$ cat src/rtl/frs_message_queue_ctrl_if.sv
// FRS message queue controller bus: message delivery, configuration access,
// and interrupt/status outputs grouped behind one interface.
interface frs_message_queue_ctrl_if;
    logic        frs_msg_valid;
    logic [15:0] frs_msg_func_id;
    logic [3:0]  frs_msg_reason;
    logic        cfg_rd;
    logic        cfg_wr;
    logic [1:0]  cfg_dw_sel;
    logic [31:0] cfg_wdata;
    logic [31:0] hdr_read_data;
    logic [31:0] cfg_rdata;
    logic        cfg_rd_valid;
    logic        irq_req;
    logic [4:0]  irq_msg_num;
    logic        queue_empty;

    // Side that delivers messages and issues config accesses.
    modport master (
        output frs_msg_valid, frs_msg_func_id, frs_msg_reason,
        output cfg_rd, cfg_wr, cfg_dw_sel, cfg_wdata, hdr_read_data,
        input  cfg_rdata, cfg_rd_valid, irq_req, irq_msg_num, queue_empty
    );

    // Controller side.
    modport slave (
        input  frs_msg_valid, frs_msg_func_id, frs_msg_reason,
        input  cfg_rd, cfg_wr, cfg_dw_sel, cfg_wdata, hdr_read_data,
        output cfg_rdata, cfg_rd_valid, irq_req, irq_msg_num, queue_empty
    );
endinterface

$ cat src/rtl/frs_message_queue_ctrl.sv
// FRS Queueing capability controller: bounded FIFO of received FRS messages,
// capability/control/queue config dwords, RW1C status and interrupt request.
module frs_message_queue_ctrl #(
    parameter int          QUEUE_DEPTH = 4,
    parameter logic [4:0]  INT_MSG_NUM = 5'd0
) (
    input  logic                        clk,
    input  logic                        rst,
    frs_message_queue_ctrl_if.slave     bus
);

    localparam int PTR_W = (QUEUE_DEPTH > 1) ? $clog2(QUEUE_DEPTH) : 1;
    localparam int CNT_W = $clog2(QUEUE_DEPTH + 1);
    localparam logic [CNT_W-1:0] DEPTH_CNT   = CNT_W'(QUEUE_DEPTH);
    localparam logic [PTR_W-1:0] LAST_PTR    = PTR_W'(QUEUE_DEPTH - 1);
    localparam logic [11:0]      DEPTH_FIELD = 12'(QUEUE_DEPTH);

    typedef enum logic [1:0] {
        DW_HDR   = 2'd0,
        DW_CAP   = 2'd1,
        DW_CTRL  = 2'd2,
        DW_QUEUE = 2'd3
    } dw_sel_e;

    // Entry layout: {reason[3:0], func_id[15:0]}
    logic [19:0]      mem_q [QUEUE_DEPTH];

    logic [PTR_W-1:0] head_q, head_d;
    logic [PTR_W-1:0] tail_q, tail_d;
    logic [CNT_W-1:0] count_q, count_d;
    logic             msg_received_q, msg_received_d;
    logic             msg_overflow_q, msg_overflow_d;
    logic             int_enable_q, int_enable_d;
    logic             irq_ev_q, irq_ev_d;
    logic             irq_req_q, irq_req_d;
    logic [31:0]      rdata_q, rdata_d;
    logic             rd_valid_q, rd_valid_d;
    logic             queue_empty_q, queue_empty_d;

    logic             fifo_empty;
    logic             fifo_full;
    logic             deq_req;
    logic             ctrl_wr;
    logic             do_deq;
    logic             do_enq;
    logic             overflow_evt;
    logic             mem_we;
    logic [19:0]      mem_wdata;
    logic [19:0]      head_entry;

    function automatic logic [PTR_W-1:0] ptr_inc(input logic [PTR_W-1:0] p);
        return (p == LAST_PTR) ? '0 : p + PTR_W'(1);
    endfunction

    // FIFO bookkeeping, RW1C status and interrupt edge detection.
    // Dequeue is resolved before enqueue so a full FIFO can accept a message
    // in the same cycle it is popped.
    always_comb begin
        fifo_empty     = (count_q == '0);
        fifo_full      = (count_q == DEPTH_CNT);
        deq_req        = bus.cfg_wr && (bus.cfg_dw_sel == DW_QUEUE);
        ctrl_wr        = bus.cfg_wr && (bus.cfg_dw_sel == DW_CTRL);
        do_deq         = deq_req && !fifo_empty;
        do_enq         = bus.frs_msg_valid && (!fifo_full || do_deq);
        overflow_evt   = bus.frs_msg_valid && fifo_full && !do_deq;

        mem_we         = do_enq && !rst;
        mem_wdata      = {bus.frs_msg_reason, bus.frs_msg_func_id};

        head_d         = do_deq ? ptr_inc(head_q) : head_q;
        tail_d         = do_enq ? ptr_inc(tail_q) : tail_q;
        count_d        = count_q + CNT_W'(do_enq) - CNT_W'(do_deq);
        queue_empty_d  = (count_d == '0);

        // Hardware set takes priority over a simultaneous software clear.
        msg_received_d = (msg_received_q & ~(ctrl_wr & bus.cfg_wdata[0]))
                         | bus.frs_msg_valid;
        msg_overflow_d = (msg_overflow_q & ~(ctrl_wr & bus.cfg_wdata[1]))
                         | overflow_evt;
        int_enable_d   = ctrl_wr ? bus.cfg_wdata[16] : int_enable_q;

        irq_ev_d       = msg_received_d & int_enable_d;
        irq_req_d      = irq_ev_d & ~irq_ev_q;
    end

    // Config read mux; samples state before this cycle's updates.
    always_comb begin
        head_entry = fifo_empty ? '0 : mem_q[head_q];
        rd_valid_d = bus.cfg_rd;
        rdata_d    = rdata_q;
        if (bus.cfg_rd) begin
            unique case (bus.cfg_dw_sel)
                DW_HDR:   rdata_d = bus.hdr_read_data;
                DW_CAP:   rdata_d = {11'b0, INT_MSG_NUM, 4'b0, DEPTH_FIELD};
                DW_CTRL:  rdata_d = {15'b0, int_enable_q, 14'b0,
                                     msg_overflow_q, msg_received_q};
                DW_QUEUE: rdata_d = {12'b0, head_entry};
                default:  rdata_d = '0;
            endcase
        end
    end

    // FIFO storage; not reset, validity is tracked by the pointers and count.
    always_ff @(posedge clk) begin
        if (mem_we) begin
            mem_q[tail_q] <= mem_wdata;
        end
    end

    // Control and status registers with synchronous reset.
    always_ff @(posedge clk) begin
        if (rst) begin
            head_q         <= '0;
            tail_q         <= '0;
            count_q        <= '0;
            msg_received_q <= 1'b0;
            msg_overflow_q <= 1'b0;
            int_enable_q   <= 1'b0;
            irq_ev_q       <= 1'b0;
            irq_req_q      <= 1'b0;
            rdata_q        <= '0;
            rd_valid_q     <= 1'b0;
            queue_empty_q  <= 1'b1;
        end else begin
            head_q         <= head_d;
            tail_q         <= tail_d;
            count_q        <= count_d;
            msg_received_q <= msg_received_d;
            msg_overflow_q <= msg_overflow_d;
            int_enable_q   <= int_enable_d;
            irq_ev_q       <= irq_ev_d;
            irq_req_q      <= irq_req_d;
            rdata_q        <= rdata_d;
            rd_valid_q     <= rd_valid_d;
            queue_empty_q  <= queue_empty_d;
        end
    end

    assign bus.cfg_rdata    = rdata_q;
    assign bus.cfg_rd_valid = rd_valid_q;
    assign bus.irq_req      = irq_req_q;
    assign bus.irq_msg_num  = INT_MSG_NUM;
    assign bus.queue_empty  = queue_empty_q;

endmodule

$ cat src/flat_wrapper.sv
// flat-port wrapper written by rule: the top's interface ports become plain ports
module frs_message_queue_ctrl_flat 
#(
    parameter int          QUEUE_DEPTH = 4,
    parameter logic [4:0]  INT_MSG_NUM = 5'd0
)
  (clk, rst, bus_frs_msg_valid, bus_frs_msg_func_id, bus_frs_msg_reason, bus_cfg_rd, bus_cfg_wr, bus_cfg_dw_sel, bus_cfg_wdata, bus_hdr_read_data, bus_cfg_rdata, bus_cfg_rd_valid, bus_irq_req, bus_irq_msg_num, bus_queue_empty);
  frs_message_queue_ctrl_if bus_i ();
  input  logic clk;
  input  logic rst;
  input wire logic [$bits(bus_i.frs_msg_valid)-1:0] bus_frs_msg_valid;
  input wire logic [$bits(bus_i.frs_msg_func_id)-1:0] bus_frs_msg_func_id;
  input wire logic [$bits(bus_i.frs_msg_reason)-1:0] bus_frs_msg_reason;
  input wire logic [$bits(bus_i.cfg_rd)-1:0] bus_cfg_rd;
  input wire logic [$bits(bus_i.cfg_wr)-1:0] bus_cfg_wr;
  input wire logic [$bits(bus_i.cfg_dw_sel)-1:0] bus_cfg_dw_sel;
  input wire logic [$bits(bus_i.cfg_wdata)-1:0] bus_cfg_wdata;
  input wire logic [$bits(bus_i.hdr_read_data)-1:0] bus_hdr_read_data;
  output wire logic [$bits(bus_i.cfg_rdata)-1:0] bus_cfg_rdata;
  output wire logic [$bits(bus_i.cfg_rd_valid)-1:0] bus_cfg_rd_valid;
  output wire logic [$bits(bus_i.irq_req)-1:0] bus_irq_req;
  output wire logic [$bits(bus_i.irq_msg_num)-1:0] bus_irq_msg_num;
  output wire logic [$bits(bus_i.queue_empty)-1:0] bus_queue_empty;
  assign bus_i.frs_msg_valid = bus_frs_msg_valid;
  assign bus_i.frs_msg_func_id = bus_frs_msg_func_id;
  assign bus_i.frs_msg_reason = bus_frs_msg_reason;
  assign bus_i.cfg_rd = bus_cfg_rd;
  assign bus_i.cfg_wr = bus_cfg_wr;
  assign bus_i.cfg_dw_sel = bus_cfg_dw_sel;
  assign bus_i.cfg_wdata = bus_cfg_wdata;
  assign bus_i.hdr_read_data = bus_hdr_read_data;
  assign bus_cfg_rdata = bus_i.cfg_rdata;
  assign bus_cfg_rd_valid = bus_i.cfg_rd_valid;
  assign bus_irq_req = bus_i.irq_req;
  assign bus_irq_msg_num = bus_i.irq_msg_num;
  assign bus_queue_empty = bus_i.queue_empty;
  frs_message_queue_ctrl #(.QUEUE_DEPTH(QUEUE_DEPTH), .INT_MSG_NUM(INT_MSG_NUM)) u_core (.clk(clk), .rst(rst), .bus(bus_i));
endmodule
$ cat config.mk
export PLATFORM = asap7
export DESIGN_NAME = frs_message_queue_ctrl_flat
export DESIGN_NICKNAME = d
export VERILOG_FILES = /design/src/rtl/frs_message_queue_ctrl_if.sv /design/src/rtl/frs_message_queue_ctrl.sv /design/src/flat_wrapper.sv
export SDC_FILE = /design/constraint.sdc
export NUM_CORES = 1
export LEC_CHECK = 0
export BUFFER_PORTS_ARGS = -buffer_cell BUFx2_ASAP7_75t_R
export CORE_MARGIN = 0.5
export CORE_UTILIZATION = 35
export CORNER = TC
export CTS_BUF_LIST = BUFx8_ASAP7_75t_R
export DETAILED_ROUTE_END_ITERATION = 16
export PLACE_DENSITY = 0.63
export REMOVE_ABC_BUFFERS = 1
export SLEW_MARGIN = 5
export SYNTH_ARGS = -nofsm -noshare
export SYNTH_HDL_FRONTEND = slang
export SYNTH_SLANG_ARGS = --single-unit
$ cat constraint.sdc
# times in ps, capacitances in fF
create_clock -name clk -period 359 [get_ports clk]
set_clock_uncertainty 15 [all_clocks]
set_input_delay 71.8 -clock clk [delete_from_list [all_inputs] [get_ports clk]]
set_output_delay 71.8 -clock clk [all_outputs]
set_load 2 [all_outputs]
==> impl_results.rst, run 1 <==
.. list-table::
   :header-rows: 1

   * - Metric
     - Value
   * - Count of distinct cell types in the synthesized netlist
     - 27
   * - Critical path required time
     - roughly 390 ps
   * - Endpoint arrival time on the critical path
     - between 300 and 400 ps
   * - Max VDD drop
     - roughly 4300 uV
   * - Starting DRC count in detailed routing
     - roughly 130
   * - Hold endpoint
     - u_core.msg_overflow_q
   * - Total number of nets in the final design
     - 840
   * - Seq/Total Area, Yosys
     - 0.437
   * - Switching share of total power
     - 0.253
   * - Global-route wire length before repair
     - 2530 um
   * - Path type of the worst setup path
     - reg2reg
   * - Largest fanout on the critical path
     - 22
   * - Final Max Tran Viols
     - 0
   * - Routed wire length
     - 1610 um
   * - Commonest non-fill, non-tap cell in the layout
     - DFFHQNx1
   * - Vias
     - approximately 5,700
   * - Hold_buf cts
     - 0
   * - TritonCTS clock tree
     - built
   * - Reg2reg end
     - u_core.mem_q[1][14]
   * - Setup slack on the worst flop-to-flop path
     - around 61 ps
   * - Reg2Reg Depth
     - 6
   * - Placer Congestion
     - 0.526
   * - Antenna-violating nets left
     - 0
   * - Net Sw Power
     - 309 uW
   * - Clock period minus worst slack
     - 298 ps
   * - Htree depth
     - 4
   * - Worst Hold Slack
     - 17.5 ps
   * - Hold Path Depth
     - 2
   * - Critical Path Start Type
     - flip-flop
   * - Class of the tightest hold or removal check
     - in2reg
   * - Total core area
     - ~240 sq um
   * - Worst-Margin Slew
     - 135 ps
   * - Port-buffer cells
     - 96
   * - Setup WS post-layout
     - 61.1 ps
   * - Clock sinks
     - 128
   * - Upper clock frequency limit
     - 3360 MHz
   * - Reg power frac
     - 0.505
   * - Setup repair after global routing missed its margin
     - false
   * - Critical R2R Launch
     - u_core.count_q[2]
   * - Clock-pin slew of the registers on the worst-case setup and hold paths
     - 16 ps
   * - Cell internal power dissipation
     - 914 uW
   * - Global route overflow
     - 0
   * - Post-route fraction of the period consumed by the critical path
     - 0.830
   * - TritonRoute pass-1 iters
     - 4
   * - Diodes inserted
     - 0
   * - Number of buffers inserted by post-CTS setup repair
     - 0
   * - Vias in the first global route
     - between 5,000 and 6,000
   * - Root buffer selected by CTS
     - BUFx8
   * - PwrDens
     - roughly 13,000 nW/um^2
   * - Layout fillers
     - 1,200
   * - Share of post-route cells with drive strength above 1
     - 0.395
   * - Number of cell rows
     - 57
   * - DIE HEIGHT
     - 16.6 um
   * - Worst slack, placed
     - 21.6 ps
   * - Number of CTS-inserted buffers
     - 17
   * - Detailed placement HPWL
     - between 1000 and 1500 um
   * - Total track usage
     - 0.0718
   * - Setup violations, final
     - 0
   * - Proportion of power drawn by combinational gates
     - 0.212
   * - Bufs on Longest Clock Path
     - 2
   * - Vias/cell
     - 6.54
   * - Per-instance average area after synthesis
     - 0.128 sq um
   * - Final hold vios
     - 0
   * - Yosys reg bits
     - 128
   * - Drc violations
     - 0
   * - Leakage power
     - roughly 85 nW
   * - Cell area after synthesis
     - 85.4 sq um
   * - Starting Density
     - 0.357
   * - Clock power share
     - 0.284
   * - Relative slew slack
     - 0.578
   * - Worst Setup End Kind
     - flip-flop
   * - Worst Hold Launch
     - rst
   * - Synthesized instance count
     - approximately 670
   * - Number of synthesis warnings
     - 1
   * - Final routed wire length divided by cell count
     - 1.85 um
   * - Largest net degree at the start of global routing
     - 65
   * - Top-level I/O count
     - approximately 130
   * - Area of the die
     - between 200 and 300 sq um
   * - Clock insertion delay at the later pin of the skew report
     - 64 ps
   * - Number of maximum-capacitance violations
     - 0
   * - Area grow syn2layout
     - 13.5%
   * - Commonest cells after routing, fill and taps aside
     - DFFHQNx1, NAND2x1, BUFx2, INVx1, OA21x2
   * - Number of instances resized during post-cts repair
     - 0
   * - Outcome
     - completed
   * - Chip Width
     - 16.6 um
[routing by layer]
layer  vias to the layer above  wire, um  global-route usage
M7                           -         0                   0
M6                           0         0                   0
M5                           0        53              0.0227
M4                          61       135              0.0279
M3                         278       700               0.126
M2                        3015       724               0.178
M1                        2364         -                   -
[worst max-delay path: stages (launching register included)]
cell,delay [ps]
DFFHQNx1,67
INVx1,22
AND4x2,32
OR5x1,54
BUFx3,40
NAND2x1,22
OA21x2,24
[cell families after synthesis]
logic type | count (synthesis) | synth area share
AO/OA/AOI/OAI | 211 | 0.262
AND/OR/NAND/NOR | 184 | 0.194
buffers and inverters | 141 | 0.101
flip-flops | 128 | 0.437
XOR/XNOR | 3 | 0.00563
other | 1 | 0.000512
[state kept, by name (all words and copies together), names as in the netlist, named ones only]
signal	count
u_core.irq_ev_q	1
u_core.head_q	2
u_core.msg_received_q	1
u_core.bus.queue_empty	1
u_core.bus.irq_req	1
u_core.bus.cfg_rdata	32
u_core.int_enable_q	1
u_core.msg_overflow_q	1
u_core.count_q	3
u_core.tail_q	2
u_core.bus.cfg_rd_valid	1
u_core.mem_q	80
[cells in the mapped netlist (all sizes together)]
cell    number  area (sq um)
OA33         1         0.146
AOI211       2         0.350
OA21        89          9.08
XNOR2        1         0.160
NOR3         2         0.321
AOI21        2         0.233
OR5          4         0.467
NAND3        1         0.292
OR3          5         0.437
AND2        20          1.75
OA211       45          5.25
AND3        20          1.75
AO221       16          2.33
DFFHQN     128          37.3
TIELO        1        0.0437
NOR2        21          1.84
BUF         54          4.80
AO21        54          4.72
XOR2         2         0.321
NAND2      109          9.54
AND4         2         0.219
OAI21        2         0.233
INV         87          3.81
[metrics by stage]
stage               utilization  setup TNS, ps  std cells  cell area [sq um]  power [mW]
finish                    0.405              0        874               96.9        1.22
global route              0.405              0        874               96.9        1.26
CTS                       0.405              0        874               96.9        1.23
detailed placement        0.388              0        844               92.9       0.889
global placement          0.388              0        844               92.9       0.888
floorplan                     -          -3906        618               80.8       0.843
[layout make-up]
cell class / instances / area, sq um / share of cell area
multi-input combinational: 398 / 39.4 / 0.407
sequential: 128 / 37.3 / 0.385
timing repair buffer: 112 / 8.75 / 0.0902
inverter: 87 / 3.81 / 0.0393
clock buffer: 20 / 3.50 / 0.0361
tap: 114 / 3.32 / 0.0343
clock inverter: 10 / 0.569 / 0.00587
tie: 5 / 0.219 / 0.00226
[power by group through the flow]
stage          Combinational (mW)  Sequential, mW  Clock (mW)
3_3_place_gp                0.257           0.631           0
5_1_grt                     0.274           0.623       0.366
2_1_floorplan               0.216           0.627           0
6_report                    0.259           0.618       0.347
4_1_cts                     0.260           0.618       0.353
3_5_place_dp                0.258           0.631           0
[worst max-delay path by stage]
stage / from / cells after the start / slack, ps / end
2_1_floorplan: flip-flop / 5 / -122 / u_core.bus.cfg_rdata[15]
3_3_place_gp: bus_cfg_dw_sel[0] / 7 / 24 / u_core.mem_q[1][13]
3_5_place_dp: bus_cfg_dw_sel[0] / 7 / 22 / u_core.mem_q[1][13]
4_1_cts: u_core.count_q[2] / 6 / 64 / u_core.mem_q[1][13]
5_1_grt: u_core.count_q[2] / 6 / 53 / u_core.mem_q[1][11]
6_report: u_core.count_q[2] / 6 / 61 / u_core.mem_q[1][14]
No activity file was read; power rests on OpenSTA's default activity.
==> inputs of run 2 (changes only) <==
ABC_AREA = 1   (was not set)
PLACE_DENSITY = 0.65   (was 0.63)
clock period = 240 ps   (was 359 ps; I/O delays follow)
==> run 2 against run 1 <==
The flow now finishes with violations (setup timing). Combinational power increased by 92%. Core utilization increased by 3.9 points. Via count increased by 6.2%. Final cell count increased by 6.5%.
==> impl_results.rst, run 2 <==
.. list-table::
   :header-rows: 1

   * - Metric
     - Value
   * - Number of synthesis warnings
     - 1 (unchanged)
   * - Placer Congestion
     - 0.524 (was 0.526)
   * - TritonRoute pass-1 iters
     - 6 (was 4)
   * - Non-Filler Cell Area, Final
     - 106 sq um (was 96.9 sq um)
   * - Largest net degree at the start of global routing
     - 41 (was 65)
   * - Htree depth
     - 4 (unchanged)
   * - Synthesized instance count
     - 649 (was 668)
   * - Commonest cells after routing, fill and taps aside
     - OA21x2, DFFHQNx1, BUFx2, AO21x1, NAND2x1 (was DFFHQNx1, NAND2x1, BUFx2, INVx1, OA21x2)
   * - Number of cell rows
     - 57 (unchanged)
   * - Dominant register cell in the synthesized netlist
     - DFFHQNx1 (unchanged)
   * - Area occupied by multi-input gates
     - 42.5 sq um (was 39.4 sq um)
   * - Total core area
     - 239 sq um (unchanged)
   * - Setup WS post-layout
     - -25.9 ps (was 61.1 ps)
   * - Antenna-violating nets left
     - 0 (unchanged)
   * - Clock insertion delay at the later pin of the skew report
     - 66 ps (was 64 ps)
   * - Register ranked first by flip-flop count
     - u_core.mem_q (unchanged)
   * - Worst Hold Slack
     - 8.43 ps (was 17.5 ps)
   * - Per-instance average area after synthesis
     - 0.131 sq um (was 0.128 sq um)
   * - Max reg flops
     - 80 (unchanged)
   * - FFs w/ async S/R, synth
     - 0 (unchanged)
   * - Worst slack, placed
     - -33.7 ps (was 21.6 ps)
   * - DIE HEIGHT
     - 16.6 um (about the same)
   * - Failing checks
     - setup timing
   * - Max VDD drop
     - 6650 uV (was 4310 uV)
   * - Worst Setup End Kind
     - flip-flop (unchanged)
   * - Count of distinct cell types in the synthesized netlist
     - 28 (was 27)
   * - Endpoint arrival time on the critical path
     - 303 ps (was 333 ps)
   * - Chip Width
     - 16.6 um (about the same)
   * - Final core utilization
     - 0.444 (was 0.405)
   * - Overall power of the completed layout
     - 2.05 mW (was 1.22 mW)
   * - Class of the tightest hold or removal check
     - in2reg (unchanged)
   * - Sequential standard cell area
     - 37.3 sq um (unchanged)
   * - Worst-Margin Slew
     - 74.9 ps (was 135 ps)
   * - TritonCTS clock tree
     - built (unchanged)
   * - Area grow syn2layout
     - 24.6% (was 13.5%)
   * - Port-buffer cells
     - 96 (unchanged)
   * - Vias/cell
     - 6.52 (was 6.54)
   * - Seq/Total Area, Yosys
     - 0.438 (was 0.437)
   * - Outcome
     - finished with violations (was completed)
   * - Starting Density
     - 0.356 (was 0.357)
   * - Most instantiated library cell after synthesis
     - OA21x2 (was DFFHQNx1)
   * - Share of the synthesized area in the top cell type
     - 0.438 (was 0.437)
   * - Routed wire length
     - 1740 um (was 1610 um)
   * - PwrDens
     - 19,300 nW/um^2 (was 12,600 nW/um^2)
   * - Total instance count after detailed placement
     - 864 (was 844)
   * - Largest fanout on the critical path
     - 18 (was 22)
   * - Commonest non-fill, non-tap cell in the layout
     - OA21x2 (was DFFHQNx1)
   * - Clock-pin slew of the registers on the worst-case setup and hold paths
     - 16 ps (about the same)
   * - Largest area contributor in the netlist
     - DFFHQNx1 (unchanged)
   * - Cell area after synthesis
     - 85.2 sq um (was 85.4 sq um)
   * - Root buffer selected by CTS
     - BUFx8 (unchanged)
   * - Total track usage
     - 0.0780 (was 0.0718)
   * - Setup repair after global routing missed its margin
     - true (was false)
   * - Cell Area, Placed
     - 97.1 sq um (was 92.9 sq um)
   * - Final Max Tran Viols
     - 0 (unchanged)
   * - Path type of the worst setup path
     - reg2reg (unchanged)
   * - Bufs on Longest Clock Path
     - 2 (unchanged)
   * - Number of CTS-inserted buffers
     - 17 (unchanged)
   * - Drc violations
     - 0 (unchanged)
   * - Detailed placement HPWL
     - 1120 um (was 1040 um)
   * - Clock period minus worst slack
     - 266 ps (was 298 ps)
   * - Ranking of synthesized cells by area
     - DFFHQNx1, OA21x2, NAND2x1 (was DFFHQNx1, NAND2x1, OA21x2)
   * - Critical path required time
     - 277 ps (was 394 ps)
   * - Vias in the first global route
     - 5,672 (was 5,088)
   * - Share of post-route cells with drive strength above 1
     - 0.491 (was 0.395)
   * - Critical Path Start Type
     - flip-flop (unchanged)
   * - Yosys reg bits
     - 128 (unchanged)
   * - Aggregate negative setup slack
     - -1753 ps (was 0 ps)
   * - Starting DRC count in detailed routing
     - 97 (was 128)
   * - Vias
     - 6,074 (was 5,718)
   * - Global route overflow
     - 0 (unchanged)
   * - Clock sinks
     - 128 (unchanged)
   * - Post-route fraction of the period consumed by the critical path
     - 1.11 (was 0.830)
   * - Upper clock frequency limit
     - 3760 MHz (was 3360 MHz)
   * - Relative slew slack
     - 0.766 (was 0.578)
   * - Global-route wire length before repair
     - 2750 um (was 2530 um)
   * - Area of the die
     - 276 sq um (about the same)
   * - Top-level I/O count
     - 131 (unchanged)
   * - Top cells by instance count after synthesis
     - OA21x2, DFFHQNx1, NAND2x1 (was DFFHQNx1, NAND2x1, OA21x2)
   * - Final hold vios
     - 0 (unchanged)
   * - Non-filler instance count after layout
     - 931 (was 874)
   * - Diodes inserted
     - 0 (unchanged)
   * - Total number of nets in the final design
     - 895 (was 840)
   * - Final routed wire length divided by cell count
     - 1.87 um (was 1.85 um)
   * - Setup violations, final
     - 91 (was 0)
   * - Layout fillers
     - 1,222 (was 1,200)
   * - Number of maximum-capacitance violations
     - 0 (unchanged)
   * - Leakage power
     - 98.7 nW (was 84.6 nW)
-- run 2: changes by cell type after synthesis, moves of 16 or more --
cell     previous run  this run
AND2x2             20         4
AO21x1             54        74
AO221x1            16         0
AOI21x1             2        43
INVx1              87        62
NAND2x1           109        83
OA211x2            45        15
OA21x2             89       134
-- run 2: logic make-up after synthesis --
| kind of cell | after synthesis | share of synthesized area |
|---|---|---|
| DFF | 128 | 0.438 |
| other | 1 | 0.000513 |
| and+or+nand+nor | 130 | 0.144 |
| AOI/OAI and AO/OA | 278 | 0.336 |
| buffers and inverters | 111 | 0.0806 |
| xor gates and xnor gates | 1 | 0.00188 |
-- run 2: critical path: stages (launching register included) --
cell      delay (ps)
DFFHQNx1          61
NAND2x2           23
NOR2x2            13
AOI21x1           25
AND2x4            29
NAND2x2           17
BUFx12f           27
NAND2x1           15
OA21x2            23
-- run 2: final cells by class --
class / count / area share
clock buffers: 19 / 0.0313
clock inverters: 13 / 0.0100
inverters: 62 / 0.0258
multi-input cells: 409 / 0.400
flip-flops and latches: 128 / 0.351
well taps: 114 / 0.0313
tie cells: 5 / 0.00206
repair buffers: 181 / 0.148
-- run 2: per-layer routing --
metal	wire, um	part of all wire	GRT usage	vias up
M2	769	0.44	0.198	3248
M3	801	0.46	0.144	304
M5	32	0.018	0.0213	0
M1	-	-	-	2470
M6	0	0	0	0
M7	0	0	0	-
M4	137	0.079	0.0196	52
-- run 2: path summary, 6_finish.rpt --
kind / start / to / slack, ps / cells after the start
min: bus_hdr_read_data[10] / u_core.bus.cfg_rdata[10] / 8 / 3
max reg2reg: u_core.count_q[0] / u_core.mem_q[0][13] / -26 / 8
min reg2reg: u_core.irq_ev_q / u_core.bus.irq_req / 34 / 1
max: u_core.count_q[0] / u_core.mem_q[0][13] / -26 / 8
-- run 2: what timing repair did --
item                       4_1_cts  5_1_grt
pin swaps                       20       10
setup endpoints to repair      102      106
hold endpoints to repair        60        9
gates resized for setup         21       20
gates cloned                     7        2
setup buffers                    6        1
hold buffers                    18        3
-- run 2: power breakdown --
group | switching (mW) | total, mW | internal [mW]
Sequential | 0.114 | 1.00 | 0.886
Clock | 0.262 | 0.552 | 0.290
Combinational | 0.194 | 0.498 | 0.303
Total | 0.570 | 2.05 | 1.48
==> inputs of run 3 (changes only) <==
RECOVER_POWER = 50   (was not set)
==> run 3 against run 2 <==
Critical path type unchanged. Sequential power hardly changed. Sequential share of layout area hardly changed. Setup slack worse by 1.6 ps. Final cell count stayed put. Highest routed layer unchanged. Count of clock-buffer cells in the layout stayed put. The flow still finishes with violations (setup timing).
==> impl_results.rst, run 3 (synthesis gave the netlist of run 2 again) <==
.. list-table::
   :header-rows: 1

   * - Metric
     - Value
   * - Number of buffer and inverter stages on the critical path
     - 1 (unchanged)
   * - Critical Path Stages
     - 8 (unchanged)
   * - Wire length the detailed router placed on M2
     - 767 um (was 769 um)
   * - Final routed wire length divided by cell count
     - 1.87 um (about the same)
   * - Worst Setup End Kind
     - flip-flop (unchanged)
   * - Aggregate negative setup slack
     - -1778 ps (was -1753 ps)
   * - Vias
     - 6,075 (was 6,074)
   * - Number of CTS-inserted buffers
     - 17 (unchanged)
   * - Top-level I/O count
     - 131 (unchanged)
   * - Reg2Reg Depth
     - 8 (unchanged)
   * - Antenna-violating nets left
     - 0 (unchanged)
   * - TritonCTS clock tree
     - built (unchanged)
   * - Outcome
     - finished with violations (unchanged)
   * - Non-Filler Cell Area, Final
     - 106 sq um (about the same)
   * - Sum of M4 wire segment lengths after detailed routing
     - 141 um (was 137 um)
   * - Drc violations
     - 0 (unchanged)
   * - Class of the tightest hold or removal check
     - in2reg (unchanged)
   * - Commonest non-fill, non-tap cell in the layout
     - OA21x2 (unchanged)
   * - Slowest cell delay on critical path
     - 61 ps (about the same)
   * - Setup slack on the worst flop-to-flop path
     - -27 ps (was -26 ps)
   * - Global-route wire length before repair
     - 2750 um (unchanged)
   * - Relative slew slack
     - 0.638 (was 0.766)
   * - Starting Density
     - 0.356 (unchanged)
   * - Most frequent cell on the critical path
     - NAND2x2 (unchanged)
   * - Endpoint arrival time on the critical path
     - 304 ps (was 303 ps)
   * - Bufs on Longest Clock Path
     - 2 (unchanged)
   * - Clock period minus worst slack
     - 267 ps (was 266 ps)
   * - Setup violations, final
     - 92 (was 91)
   * - Reg2reg end
     - u_core.mem_q[0][13] (unchanged)
   * - Crit. Startpoint
     - u_core.count_q[0] (unchanged)
   * - Capturing element of the worst setup path
     - u_core.mem_q[0][13] (unchanged)
   * - Critical path, cell by cell
     - NAND2x2 -> NOR2x2 -> AOI21x1 -> AND2x4 -> NAND2x2 -> BUFx12f -> NAND2x1 -> OA21x2 (unchanged)
   * - Placer Congestion
     - 0.524 (unchanged)
   * - Final Max Tran Viols
     - 0 (unchanged)
   * - Final core utilization
     - 0.444 (about the same)
   * - Total track usage
     - 0.0780 (unchanged)
   * - Setup WS post-layout
     - -27.5 ps (was -25.9 ps)
   * - Max VDD drop
     - 6650 uV (about the same)
   * - Routed wire length on M3
     - 799 um (was 801 um)
   * - Final hold vios
     - 0 (unchanged)
   * - Post-route fraction of the period consumed by the critical path
     - 1.11 (about the same)
   * - DIE HEIGHT
     - 16.6 um (unchanged)
   * - Leakage power
     - 98.5 nW (was 98.7 nW)
   * - Commonest cells after routing, fill and taps aside
     - OA21x2, DFFHQNx1, BUFx2, AO21x1, NAND2x1 (unchanged)
   * - Path type of the worst setup path
     - reg2reg (unchanged)
   * - Worst-Margin Slew
     - 116 ps (was 74.9 ps)
   * - Root buffer selected by CTS
     - BUFx8 (unchanged)
   * - Cell Area, Placed
     - 97.1 sq um (unchanged)
   * - Starting DRC count in detailed routing
     - 98 (was 97)
   * - Failing checks
     - setup timing (unchanged)
   * - Critical path's top delay family
     - simple AND/OR/NAND/NOR gates (unchanged)
   * - Number of maximum-capacitance violations
     - 0 (unchanged)
   * - Upper clock frequency limit
     - 3740 MHz (was 3760 MHz)
   * - Routed wire length
     - 1740 um (about the same)
   * - Setup repair after global routing missed its margin
     - true (unchanged)
   * - Total core area
     - 239 sq um (unchanged)
   * - Largest net degree at the start of global routing
     - 41 (unchanged)
   * - PwrDens
     - 19,300 nW/um^2 (about the same)
   * - Slowest-stage cell, CP
     - DFFHQNx1 (unchanged)
   * - Overall power of the completed layout
     - 2.05 mW (about the same)
   * - Register ranked first by flip-flop count
     - u_core.mem_q (unchanged)
   * - Vias/cell
     - 6.53 (was 6.52)
   * - Max reg flops
     - 80 (unchanged)
   * - Diodes inserted
     - 0 (unchanged)
   * - Hold Path Depth
     - 3 (unchanged)
   * - Worst slack, placed
     - -33.7 ps (unchanged)
   * - Non-filler instance count after layout
     - 931 (unchanged)
   * - Clock insertion delay at the later pin of the skew report
     - 65 ps (was 66 ps)
   * - Clock-pin slew of the registers on the worst-case setup and hold paths
     - 16 ps (about the same)
   * - Area of the die
     - 276 sq um (unchanged)
   * - Share of post-route cells with drive strength above 1
     - 0.491 (unchanged)
   * - Clock sinks
     - 128 (unchanged)
   * - Chip Width
     - 16.6 um (unchanged)
   * - Critical path required time
     - 277 ps (about the same)
   * - Global route overflow
     - 0 (unchanged)
   * - Worst Hold Slack
     - 9.02 ps (was 8.43 ps)
   * - Total instance count after detailed placement
     - 864 (unchanged)
   * - Vias in the first global route
     - 5,672 (unchanged)
   * - Number of cell rows
     - 57 (unchanged)
   * - Critical R2R Launch
     - u_core.count_q[0] (unchanged)
   * - Largest fanout on the critical path
     - 18 (unchanged)
   * - TritonRoute pass-1 iters
     - 6 (unchanged)
   * - Area grow syn2layout
     - 24.5% (was 24.6%)
   * - Htree depth
     - 4 (unchanged)
   * - Total number of nets in the final design
     - 895 (unchanged)
   * - Critical Path Start Type
     - flip-flop (unchanged)
   * - Detailed placement HPWL
     - 1120 um (unchanged)
   * - Port-buffer cells
     - 96 (unchanged)
[run 3: final cells by class]
class                   count  area [sq um]
clock buffers              19          3.32
repair buffers            181          15.7
clock inverters            13          1.06
flip-flops and latches    128          37.3
multi-input cells         409          42.5
inverters                  62          2.74
fillers                  1224           133
tie cells                   5         0.219
well taps                 114          3.32
[run 3: worst min path at each step]
| stage | to | from | slack (ps) |
|---|---|---|---|
| after detailed placement | u_core.bus.irq_req | u_core.irq_ev_q | 36 |
| after global routing | u_core.msg_overflow_q | bus_frs_msg_valid | 7 |
| final | u_core.bus.cfg_rdata[10] | bus_hdr_read_data[10] | 9 |
| after CTS | u_core.mem_q[3][16] | bus_frs_msg_reason[0] | 0.3 |
| after global placement | u_core.bus.irq_req | u_core.irq_ev_q | 36 |
| after floorplan | u_core.count_q[2] | rst | 30 |
[run 3: repair_timing]
action | in CTS | in global routing
resized for setup | 21 | 20
setup buffers | 6 | 1
endpoints found under the setup margin | 102 | 106
endpoints found under the hold margin | 60 | 9
hold buffers | 18 | 3
pin swaps | 20 | 10
gates cloned | 7 | 2
[run 3: worst min-delay path: stages]
cell    delay (ps)
BUFx2           15
AO21x1          18
OA21x2          22
[run 3: metal layers]
metal	vias to the layer above	part of all wire	global-route usage
M7	-	0	0
M6	0	0	0
M5	0	0.018	0.0213
M4	49	0.081	0.0196
M3	298	0.46	0.144
M2	3258	0.44	0.198
M1	2470	-	-
[run 3: power by group]
part | internal, mW | switching (mW)
registers | 0.886 | 0.114
logic | 0.303 | 0.194
clock network | 0.290 | 0.261
total | 1.48 | 0.569
